`config.mk`:
```
export PLATFORM = ihp-sg13g2
export DESIGN_NAME = fpga_ps_config_ctrl
export DESIGN_NICKNAME = d
export VERILOG_FILES = /design/src/rtl/fpga_ps_config_ctrl.sv
export SDC_FILE = /design/constraint.sdc
export NUM_CORES = 1
export LEC_CHECK = 0
export BUFFER_PORTS_ARGS = -buffer_cell sg13g2_buf_2
export CAP_MARGIN = 5
export CELL_PAD_IN_SITES_DETAIL_PLACEMENT = 1
export CELL_PAD_IN_SITES_GLOBAL_PLACEMENT = 2
export CORE_MARGIN = 35
export CORE_UTILIZATION = 37
export CTS_CLUSTER_SIZE = 5
export DETAILED_ROUTE_END_ITERATION = 12
export PLACE_DENSITY_LB_ADDON = 0.1
export SETUP_SLACK_MARGIN = 0.4
export SYNTH_ARGS = -nofsm -noshare
export SYNTH_HDL_FRONTEND = slang
export SYNTH_SLANG_ARGS = --single-unit
export TNS_END_PERCENT = 100
```
`constraint.sdc`:
```
create_clock -name clkin -period 1.6 [get_ports clkin]
set_input_delay 0.16 -clock clkin [delete_from_list [all_inputs] [get_ports clkin]]
set_output_delay 0.16 -clock clkin [all_outputs]
set_load 0.02 [all_outputs]
```
`src/rtl/fpga_ps_config_ctrl.sv`:
```
// Passive-serial configuration sequencer for the sound FPGA: nCONFIG/nSTATUS handshake,
// LSB-first byte serialisation on dclk/data0, trailing clocks and INIT_DONE tracking.
module fpga_ps_config_ctrl #(
   parameter int CFG_LOW_CYCLES = 8,
   parameter int STATUS_TIMEOUT = 50000,
   parameter int EXTRA_DCLKS    = 10,
   parameter int INIT_TIMEOUT   = 60000
) (
   input  logic       clkin,
   input  logic       coldres_n,
   input  logic       start,
   input  logic       abort,
   input  logic [7:0] byte_data,
   input  logic       byte_valid,
   output logic       byte_ready,
   output logic       config_n,
   input  logic       status_n,
   input  logic       conf_done,
   input  logic       init_done,
   output logic       dclk,
   output logic       data0,
   output logic       busy,
   output logic       done,
   output logic       error,
   output logic [1:0] err_code
);

   typedef enum logic [3:0] {
      ST_IDLE,
      ST_CFG_LOW,
      ST_WAIT_ST_HI,
      ST_WAIT_BYTE,
      ST_SHIFT,
      ST_CHECK,
      ST_TRAIL,
      ST_WAIT_INIT,
      ST_DONE,
      ST_ERR
   } state_t;

   localparam logic [15:0] LOW_LAST   = 16'(CFG_LOW_CYCLES - 1);
   localparam logic [15:0] ST_LAST    = 16'(STATUS_TIMEOUT - 1);
   localparam logic [15:0] INIT_LAST  = 16'(INIT_TIMEOUT - 1);
   localparam logic [7:0]  TRAIL_LAST = 8'(EXTRA_DCLKS - 1);

   // Synchroniser reset values: nSTATUS idles high, CONF_DONE/INIT_DONE idle low.
   localparam logic [2:0]  SYNC_INIT  = 3'b001;

   logic [2:0] sync_in;
   logic [2:0] sync_bits;
   logic       status_sync;
   logic       conf_sync;
   logic       init_sync;

   assign sync_in = {init_done, conf_done, status_n};

   genvar gi;
   generate
      for (gi = 0; gi < 3; gi++) begin : g_sync
         logic meta_reg;
         logic stable_reg;
         always_ff @(posedge clkin or negedge coldres_n) begin
            if (!coldres_n) begin
               meta_reg   <= SYNC_INIT[gi];
               stable_reg <= SYNC_INIT[gi];
            end else begin
               meta_reg   <= sync_in[gi];
               stable_reg <= meta_reg;
            end
         end
         assign sync_bits[gi] = stable_reg;
      end
   endgenerate

   assign status_sync = sync_bits[0];
   assign conf_sync   = sync_bits[1];
   assign init_sync   = sync_bits[2];

   state_t      state_reg, state_next;
   logic [15:0] cnt_reg, cnt_next;
   logic [2:0]  bit_idx_reg, bit_idx_next;
   logic        phase_reg, phase_next;
   logic [7:0]  trail_reg, trail_next;
   logic [7:0]  byte_reg, byte_next;
   logic [1:0]  err_code_reg, err_code_next;

   logic config_n_reg, config_n_next;
   logic dclk_reg, dclk_next;
   logic data0_reg, data0_next;
   logic byte_ready_reg, byte_ready_next;
   logic busy_reg, busy_next;
   logic done_reg, done_next;
   logic error_reg, error_next;

   always_ff @(posedge clkin or negedge coldres_n) begin
      if (!coldres_n) begin
         state_reg      <= ST_IDLE;
         cnt_reg        <= '0;
         bit_idx_reg    <= '0;
         phase_reg      <= 1'b0;
         trail_reg      <= '0;
         byte_reg       <= '0;
         err_code_reg   <= 2'b00;
         config_n_reg   <= 1'b1;
         dclk_reg       <= 1'b0;
         data0_reg      <= 1'b0;
         byte_ready_reg <= 1'b0;
         busy_reg       <= 1'b0;
         done_reg       <= 1'b0;
         error_reg      <= 1'b0;
      end else begin
         state_reg      <= state_next;
         cnt_reg        <= cnt_next;
         bit_idx_reg    <= bit_idx_next;
         phase_reg      <= phase_next;
         trail_reg      <= trail_next;
         byte_reg       <= byte_next;
         err_code_reg   <= err_code_next;
         config_n_reg   <= config_n_next;
         dclk_reg       <= dclk_next;
         data0_reg      <= data0_next;
         byte_ready_reg <= byte_ready_next;
         busy_reg       <= busy_next;
         done_reg       <= done_next;
         error_reg      <= error_next;
      end
   end

   always_comb begin
      state_next    = state_reg;
      cnt_next      = cnt_reg;
      bit_idx_next  = bit_idx_reg;
      phase_next    = phase_reg;
      trail_next    = trail_reg;
      byte_next     = byte_reg;
      err_code_next = err_code_reg;

      case (state_reg)
         ST_IDLE, ST_DONE, ST_ERR: begin
            if (start) begin
               state_next    = ST_CFG_LOW;
               err_code_next = 2'b00;
            end
         end
         ST_CFG_LOW: begin
            cnt_next = cnt_reg + 16'd1;
            if (cnt_reg >= LOW_LAST && !status_sync) begin
               state_next = ST_WAIT_ST_HI;
            end else if (cnt_reg >= ST_LAST) begin
               state_next    = ST_ERR;
               err_code_next = 2'b01;
            end
         end
         ST_WAIT_ST_HI: begin
            cnt_next = cnt_reg + 16'd1;
            if (status_sync) begin
               state_next = ST_WAIT_BYTE;
            end else if (cnt_reg >= ST_LAST) begin
               state_next    = ST_ERR;
               err_code_next = 2'b01;
            end
         end
         ST_WAIT_BYTE: begin
            if (byte_valid && byte_ready_reg) begin
               byte_next    = byte_data;
               bit_idx_next = 3'd0;
               phase_next   = 1'b0;
               state_next   = ST_SHIFT;
            end
         end
         ST_SHIFT: begin
            phase_next = ~phase_reg;
            if (phase_reg) begin
               if (bit_idx_reg == 3'd7) begin
                  state_next = ST_CHECK;
               end else begin
                  bit_idx_next = bit_idx_reg + 3'd1;
               end
            end
         end
         ST_CHECK: begin
            // A CRC failure reported on nSTATUS outranks CONF_DONE.
            if (!status_sync) begin
               state_next    = ST_ERR;
               err_code_next = 2'b10;
            end else if (conf_sync) begin
               state_next = ST_TRAIL;
               trail_next = '0;
               phase_next = 1'b0;
            end else begin
               state_next = ST_WAIT_BYTE;
            end
         end
         ST_TRAIL: begin
            phase_next = ~phase_reg;
            if (phase_reg) begin
               if (trail_reg == TRAIL_LAST) begin
                  state_next = ST_WAIT_INIT;
               end else begin
                  trail_next = trail_reg + 8'd1;
               end
            end
         end
         ST_WAIT_INIT: begin
            cnt_next = cnt_reg + 16'd1;
            if (init_sync) begin
               state_next = ST_DONE;
            end else if (cnt_reg >= INIT_LAST) begin
               state_next    = ST_ERR;
               err_code_next = 2'b11;
            end
         end
         default: begin
            state_next = ST_IDLE;
         end
      endcase

      if (abort) begin
         state_next    = ST_IDLE;
         err_code_next = 2'b00;
      end

      // Every timed state starts counting from zero.
      if (state_next != state_reg) begin
         cnt_next = '0;
      end
   end

   // Outputs are decoded from the next state and registered, so dclk cannot glitch.
   always_comb begin
      config_n_next   = (state_next != ST_CFG_LOW);
      dclk_next       = 1'b0;
      data0_next      = 1'b0;
      byte_ready_next = (state_next == ST_WAIT_BYTE);
      busy_next       = !(state_next == ST_IDLE || state_next == ST_DONE ||
                          state_next == ST_ERR);
      done_next       = (state_next == ST_DONE);
      error_next      = (state_next == ST_ERR);
      case (state_next)
         ST_SHIFT: begin
            dclk_next  = phase_next;
            data0_next = byte_next[bit_idx_next];
         end
         ST_TRAIL: begin
            dclk_next  = phase_next;
            data0_next = 1'b1;
         end
         default: begin
            dclk_next  = 1'b0;
            data0_next = 1'b0;
         end
      endcase
   end

   assign config_n   = config_n_reg;
   assign dclk       = dclk_reg;
   assign data0      = data0_reg;
   assign byte_ready = byte_ready_reg;
   assign busy       = busy_reg;
   assign done       = done_reg;
   assign error      = error_reg;
   assign err_code   = err_code_reg;

endmodule

```
==> impl_results.md, run 1 <==
- Final ANT Viol Nets: 0
- Power per cell area: 374 nW/um2
- Row count: 32
- Initial antenna violation count: 0
- Root Buffer: buf_4
- Crit path time final: 1640 ps
- Global-route wire length before repair: 20600 um
- Largest net degree at the start of global routing: 9
- RSZ-0062 raised after global routing: true
- Sink Count: 55
- Final hold viol count: 0
- Synth top area share: 45.8%
- CTS Buf Count: 9
- Pins over their fanout limit: 0
- Clock Skews: 6.98 ps
- Synth Area per Inst: 16.8 um2
- Ranking of synthesized cells by area: dfrbpq_1 46%, and3_1 4.3%, nor2_1 4.1%
- Max reg flops: 16
- Post-Place Cell Area: 6380 um2
- Worst setup path category: register to register
- Slew HR: 90.1%
- CP arrival: 1760 ps
- Initial Util: 38.6%
- WL per Instance: 27.7 um
- Setup violations, final: 16
- CP startpoint kind: register
- CP endpoint kind: register
- Total power: 2690 uW
- Via count: 2921
- Fmax: 0.612 GHz
- Net Sw Frac: 17.0%
- Overflow left after global routing: 0
- Synth cell count leaders: 55 x dfrbpq_1, 33 x nor2_1, 26 x nand2_1
- Nets: 498
- Leakage: 0.486 uW
- Clock share of power: 21.1%
- CTS tree: done
- Clock Path Buffers: 2
- CP max stage cell: dfrbpq_2
- Slew @ Worst Pin: 249 ps
- P_int: 2230 uW
- Failing checks: negative setup slack
- Ratio of cells with drive above 1 in the final layout: 23.5%
- Area Growth Syn to Fin: 22.2%
- Fin crit share: 102%
- First drt pass iteration count: 4
- Number of max-cap violations: 0
- Clock transition at path regs: 60 ps
- Flop and latch count out of synthesis: 55
- Combinational share of power: 8.1%
- Cells after synthesis: 349
- Final wirelength: 13400 um
- Max H-tree Level: 3
- Top cell family by delay on the critical path: compound AO/OA/AOI/OAI gates
- Final Worst Setup Slack: -35.2 ps
- Synth cell types: 37
- Worst-skew pair later-pin latency: 240 ps
- DRT iter0 DRCs: 116
- Ys Warns: 1
- Peak VDD IR: 5.22 mV
- CP peak stage delay: 220 ps
- RD Place Congestion: 0.490
- Outcome: finished, violations left
- Die Wd: 196 um
- Full die area: 38400 um2
- Syn_nets: 365
- Worst path cell trace: buf_2, nor2b_2, a221oi_1, a21oi_2, a21o_1, or4_1, a22oi_1, buf_4, and3_1
- Num ports: 25
- Vias in the first global route: 3130
- WP buf/inv: 2
- Vias/cell: 6.01
- GR Util All Layers: 4.55%
- Count leader, synth: dfrbpq_1
- Yosys top cell by area: dfrbpq_1
- Max FO, Critical Path: 8
- Top_reg_cell synth: dfrbpq_1
- Worst hold path class: input port to register
- Die height: 196 um
- Post-Syn Area: 5880 um2
- CORE AREA: 15200 um2
- Fraction of power consumed by sequential logic: 70.9%
- Hpwl dp: 9630 um
- Psw: 458 uW
- # Taps: 0
- Fin. max-slew vios: 0
- WP data required: 1720 ps
- Ant diodes: 0
- Seq/Total Area, Yosys: 45.8%
- Final Cell Area: 7180 um2
- I/O Buffers: 24
- DRC errors left: 0
==> cells in the final DEF, fill, tap and decap left out, types with 10 or more instances in the layout <==
| cell | n |
|---|---|
| dfrbpq_1 | 38 |
| buf_2 | 40 |
| nor3_1 | 18 |
| buf_1 | 92 |
| dfrbpq_2 | 17 |
| o21ai_1 | 21 |
| inv_1 | 15 |
| and3_1 | 20 |
| mux2_1 | 12 |
| nand2_1 | 18 |
| nor2b_1 | 11 |
| xnor2_1 | 16 |
| buf_4 | 10 |
| nor2_1 | 28 |
==> worst reg2reg max path, stage by stage, from the launching register on <==
cell and delay [ps]:
dfrbpq_2 220, buf_2 100, nor2b_2 100, a221oi_1 210
a21oi_2 80, a21o_1 130, or4_1 210, a22oi_1 170
buf_4 180, and3_1 120
==> metrics by stage <==
| step | worst slack (ps) | utilization (%) | hold WS [ps] | TNS [ps] | cells |
|---|---|---|---|---|---|
| 2_1_floorplan | 195 | - | 184 | 0 | 349 |
| 3_3_place_gp | -29.6 | 41.9 | 185 | -240 | 420 |
| 3_5_place_dp | -49.9 | 41.9 | 188 | -389 | 420 |
| 4_1_cts | 10.9 | 46.1 | 7.61 | 0 | 477 |
| 5_1_grt | -131 | 47.2 | 85.1 | -1970 | 486 |
| 6_report | -35.2 | 47.2 | 108 | -311 | 486 |
==> per-layer routing <==
metal	vias to the layer above	routed length [um]	track usage (%)
Metal1	1539	-	-
Metal2	1354	7550	11.4
Metal3	28	5750	7.18
Metal4	0	148	0
Metal5	-	0	0
==> repair_timing <==
item,in CTS,in global routing
setup buffers,40,8
resized for setup,33,20
hold buffers,2,1
endpoints found under the hold margin,2,1
pin swaps,34,16
setup endpoints to repair,42,38
==> final cells by class <==
type / instances / area [um2]
Sequential cell: 55 / 2730
Inverter: 16 / 94.3
Multi-Input combinational cell: 263 / 2990
Fill cell: 1090 / 8030
Clock inverter: 1 / 5.44
Timing Repair Buffer: 137 / 1200
Clock buffer: 14 / 167
==> power groups by stage <==
stage               logic [uW]  registers [uW]  clock network [uW]
finish                     217            1910                 567
global route               238            1910                 636
CTS                        210            1900                 583
detailed placement         179            1940                   0
global placement           178            1930                   0
floorplan                  107            1930                   0
==> worst paths after layout <==
check	startpoint	to	slack, ps	depth (start not counted)
max	state_reg[0]	cnt_reg[15]	-40	9
min	byte_data[3]	byte_reg[3]	110	2
max reg2reg	state_reg[0]	cnt_reg[15]	-40	9
min reg2reg	g_sync[2].meta_reg	g_sync[2].stable_reg	200	0
max in group asynchronous	coldres_n	cnt_reg[1]	950	3
min in group asynchronous	coldres_n	state_reg[0]	170	1
==> logic make-up after synthesis <==
group,Yosys count,synth area share (%)
and+or+nand+nor,176,29.4
DFF,55,45.8
AOI/OAI and AO/OA,50,8.82
buffers and inverters,31,5.65
xor gates and xnor gates,24,5.93
muxes,13,4.35
Power figures use the tool's default switching activity.
==> run 2: changes to the inputs <==
- CELL_PAD_IN_SITES_DETAIL_PLACEMENT: 1 -> default
- CELL_PAD_IN_SITES_GLOBAL_PLACEMENT: 2 -> default
- CORE_UTILIZATION: 37 -> 65
- PLACE_DENSITY: default -> 0.88
- PLACE_DENSITY_LB_ADDON: 0.1 -> default
- clock period: 1.6 -> 2 ns (I/O delays scaled with it)
==> impl_results.md, run 2 (synthesized netlist as in run 1, its figures left out) <==
- Worst hold path class: input port to register
- First drt pass iteration count: 5
- Fin crit share: 81.7%
- RD Place Congestion: 0.500
- Vias in the first global route: 2715
- Die height: 165 um
- Fin util: 78.2%
- Metal4 routed wirelength: 857 um
- Final wirelength: 11600 um
- Number of max-cap violations: 0
- CP startpoint kind: register
- WP data required: 2120 ps
- Largest net degree at the start of global routing: 9
- WP buf/inv: 2
- Setup violations, final: 0
- Worst path cell trace: nor4_1, and4_1, a22oi_1, buf_2, and3_1, nor4_2, buf_2, and3_1
- Wire length on Metal3: 4980 um
- Final hold viol count: 0
- Full die area: 27300 um2
- GR Util All Layers: 5.17%
- RSZ-0062 raised after global routing: true
- Clock transition at path regs: 50 ps
- Via count: 2978
- CORE AREA: 8620 um2
- Global-route wire length before repair: 16200 um
- Row count: 24
- Slew @ Worst Pin: 282 ps
- WL per Instance: 26.1 um
- Leakage: 0.167 uW
- CTS Buf Count: 9
- DRC errors left: 0
- Die Wd: 165 um
- Num ports: 25
- WL Metal2: 5750 um
- Most frequent cells in the layout: 60 x buf_1, 38 x dfrbpq_1, 33 x nor2_1, 33 x buf_2, 24 x nand2_1
- Final ANT Viol Nets: 0
- Root Buffer: buf_4
- Worst R2R Setup Slack: 370 ps
- Most common cell after layout, fill and taps aside: buf_1
- Fmax: 0.612 GHz
- Initial antenna violation count: 0
- Max FO, Critical Path: 8
- I/O Buffers: 24
- CP max stage cell: nor4_2
- CP peak stage delay: 240 ps
- Ratio of cells with drive above 1 in the final layout: 19.8%
- Max H-tree Level: 3
- Pins over their fanout limit: 0
- Ant diodes: 0
- Cts hold-fix bufs: 0
- Clock Skews: 5.71 ps
- Overflow left after global routing: 0
- Hpwl dp: 7900 um
- Clock Path Buffers: 2
- Max layer used: Metal5
- Fin. max-slew vios: 0
- Initial Util: 68.2%
- Crit path time final: 1630 ps
- # Taps: 0
- Worst-skew pair later-pin latency: 230 ps
- Nets: 461
- Outcome: completed
- Top cell family by delay on the critical path: simple AND/OR/NAND/NOR gates
- Max reg flops: 16
- Area Growth Syn to Fin: 14.7%
- Peak VDD IR: 3.25 mV
- Power per cell area: 308 nW/um2
- Fin Setup TNS: 0 ps
- Worst setup path category: register to register
- Slew HR: 88.8%
- Sink Count: 55
- CP endpoint kind: register
- CTS tree: done
- DRT iter0 DRCs: 192
- CP arrival: 1750 ps
- Vias/cell: 6.71
-- run 2: cell types whose count changed in the layout (fill, tap and decap cells not counted), sizes merged --
cell,change
dlygate4sd3,-3
buf,-39
-- run 2: area by class of cell --
type,count,area (um2)
Multi-Input combinational cell,263,2910
Sequential cell,55,2730
Fill cell,320,1880
Timing Repair Buffer,100,885
Clock buffer,9,131
Inverter,16,87.1
Clock inverter,1,5.44
-- run 2: worst reg2reg max path, stage delays in order, from the launching register on --
cell and delay (ps):
dfrbpq_2 230, nor4_1 210, and4_1 220, a22oi_1 120, buf_2 120, and3_1 100
nor4_2 240, buf_2 160, and3_1 130
-- run 2: layer usage --
layer	track usage, %	vias to the layer above
Metal2	12.6	1360
Metal1	-	1461
Metal3	8.52	155
Metal4	0	2
Metal5	0	-
-- run 2: report_power, final --
| group | internal [uW] | total, uW | switching, uW |
|---|---|---|---|
| Clock | 168 | 391 | 224 |
| Sequential | 1510 | 1530 | 19.5 |
| Combinational | 71.3 | 155 | 83.7 |
| Total | 1750 | 2070 | 327 |
-- run 2: metrics by stage --
stage          hold slack (ps)  cells  setup WS, ps  total power (uW)  instance area (um2)
6_report                  53.6    444           366              2070                 6740
5_1_grt                   28.0    444           280              2130                 6740
3_5_place_dp               187    391           122              1670                 6090
2_1_floorplan              184    349           540              1630                 5880
4_1_cts                   41.2    406           400              2050                 6310
3_3_place_gp               185    391           233              1670                 6090
-- run 2: path summary, 6_finish.rpt --
kind,to,cells past startpoint,startpoint
setup / recovery,cnt_reg[8],8,cnt_reg[3]
hold / removal,g_sync[2].meta_reg,1,init_done
setup reg to reg,cnt_reg[8],8,cnt_reg[3]
hold reg to reg,g_sync[2].stable_reg,0,g_sync[2].meta_reg
max in group asynchronous,g_sync[0].stable_reg,3,coldres_n
min in group asynchronous,trail_reg[2],1,coldres_n
-- run 2: timing repair --
action,4_1_cts,5_1_grt
setup buffers,5,38
setup endpoints to repair,19,24
pin swaps,5,24
resized for setup,17,33
==> run 3: changes to the inputs <==
- ABC_AREA: default -> 1
- CORE_UTILIZATION: 65 -> 59
- PLACE_DENSITY: 0.88 -> 0.81
- clock period: 2 -> 1.56 ns (I/O delays scaled with it)
==> impl_results.md, run 3 <==
- Outcome: finished, violations left
- Failing checks: negative setup slack
- Setup violations, final: 32
- Row count: 24
- WL per Instance: 29.3 um
- Final Cell Area: 7550 um2
- Root Buffer: buf_4
- Final wirelength: 16100 um
- Area Growth Syn to Fin: 39.6%
- Num ports: 25
- Clock Path Buffers: 2
- Die height: 166 um
- Leakage: 0.144 uW
- CP peak stage delay: 220 ps
- Ys Warns: 1
- CTS tree: done
- Slew HR: 89.6%
- CTS Buf Count: 9
- Final ANT Viol Nets: 0
- Ranking of synthesized cells by area: dfrbpq_1 50%, nand2_1 7.8%, inv_1 5.8%
- Synth cell types: 27
- Worst path cell trace: inv_4, nor2_2, inv_2, buf_8, nor3_2, nand2_2, buf_1, nor2b_2, nand2_2, nor2_2, nand2_2, nand3_1, nand2_1, nand2_2, buf_8, nor3_2
- Most frequent cells in the layout: 105 x buf_1, 45 x inv_1, 43 x dfrbpq_1, 43 x buf_2, 40 x nand2_2
- Worst-skew pair later-pin latency: 250 ps
- Hpwl dp: 7450 um
- Fin crit share: 114%
- Power per cell area: 383 nW/um2
- Max H-tree Level: 3
- Max FO, Critical Path: 7
- Overflow left after global routing: 0
- Synth Area per Inst: 14.2 um2
- CP endpoint kind: register
- Global-route wire length before repair: 20500 um
- Initial Util: 62.4%
- Crit path time final: 1780 ps
- Peak VDD IR: 6.16 mV
- DRT iter0 DRCs: 457
- I/O Buffers: 24
- Synth cell count leaders: 58 x inv_1, 58 x nand2_1, 55 x dfrbpq_1
- Metal3 Use GR: 8.82%
- Metal2 GRT Util: 16.7%
- Ratio of cells with drive above 1 in the final layout: 38.1%
- Slew @ Worst Pin: 262 ps
- DRC errors left: 0
- Syn_nets: 397
- GR peak layer: Metal2
- Final Worst Setup Slack: -222 ps
- Synth top area share: 49.8%
- Hold Slack: 17.3 ps
- Yosys top cell by area: dfrbpq_1
- Top_reg_cell synth: dfrbpq_1
- Fill cells: 232
- Full die area: 27500 um2
- Die Wd: 166 um
- GR Util All Layers: 6.27%
- Max reg flops: 16
- CP startpoint kind: register
- Vias/cell: 6.67
- Nets: 562
- Fin util: 87.1%
- # Taps: 0
- WP data required: 1670 ps
- Most used cell, CP: nand2_2
- Clock Skews: 11.4 ps
- Seq/Total Area, Yosys: 49.8%
- Via count: 3676
- Cells after synthesis: 381
- Global-route track usage on Metal4: 0.470%
- WP buf/inv: 5
- DP Worst Slack: -99.5 ps
- Top cell family by delay on the critical path: simple AND/OR/NAND/NOR gates
- Ant diodes: 0
- Post-Syn Area: 5410 um2
- Fmax: 0.561 GHz
- Worst hold path class: input port to register
- Number of max-cap violations: 0
- RSZ-0062 raised after global routing: true
- Sink Count: 55
- Final hold viol count: 0
- Largest net degree at the start of global routing: 9
- CP max stage cell: dfrbpq_2
- Most common cell after layout, fill and taps aside: buf_1
- First drt pass iteration count: 5
- Clock transition at path regs: 60 ps
- Initial antenna violation count: 0
- Pins over their fanout limit: 0
- Flop and latch count out of synthesis: 55
- Worst setup path category: register to register
- RD Place Congestion: 0.499
- CP arrival: 1890 ps
- Vias in the first global route: 3123
- Fin. max-slew vios: 0
- Post-Place Cell Area: 5990 um2
- CORE AREA: 8670 um2
==> run 3: logic make-up after synthesis <==
family	synth area share, %
xor gates and xnor gates	2.69
buffers and inverters	7.59
DFF	49.8
and+or+nand+nor	32.4
AOI/OAI and AO/OA	7.52
==> run 3: worst paths after layout <==
check / cells after the start / from / end / slack (ps)
min reg2reg: 0 / g_sync[1].meta_reg / conf_sync / 200
min: 2 / status_n / g_sync[0].meta_reg / 20
min in group asynchronous: 1 / coldres_n / cnt_reg[13] / 160
max: 16 / state_reg[0] / cnt_reg[8] / -220
max in group asynchronous: 3 / coldres_n / state_reg[1] / 960
max reg2reg: 16 / state_reg[0] / cnt_reg[8] / -220
==> run 3: final cells by class <==
cell class / instances / area (um2) / area share, %
clock buffer: 15 / 174 / 2.31
sequential: 55 / 2720 / 36.0
clock inverter: 1 / 5.44 / 0.0721
timing repair buffer: 160 / 1490 / 19.8
multi-input combinational: 257 / 2770 / 36.6
inverter: 63 / 396 / 5.24
==> run 3: routing by layer <==
| metal | wire length (um) | part of all wire [%] | up-vias |
|---|---|---|---|
| Metal4 | 2380 | 15 | 20 |
| Metal2 | 7420 | 46 | 1689 |
| Metal5 | 83 | 0.51 | - |
| Metal1 | - | - | 1598 |
| Metal3 | 6250 | 39 | 369 |
==> run 3: stage by stage <==
stage               cells  total power [uW]  setup TNS, ps
floorplan             381              2120              0
global placement      452              2200           -587
detailed placement    452              2200          -1180
CTS                   535              2800              0
global route          551              2950          -5610
finish                551              2890          -3800
==> run 3: repair_timing <==
item / in CTS / in global routing
setup endpoints to repair: 42 / 49
hold buffers: 2 / 0
resized for setup: 99 / 63
hold endpoints to repair: 2 / 0
pin swaps: 26 / 12
setup buffers: 65 / 16
==> run 3: where the power goes <==
group / internal (uW) / switching [uW]
clock network: 258 / 335
registers: 1960 / 27.7
logic: 126 / 187
total: 2340 / 549
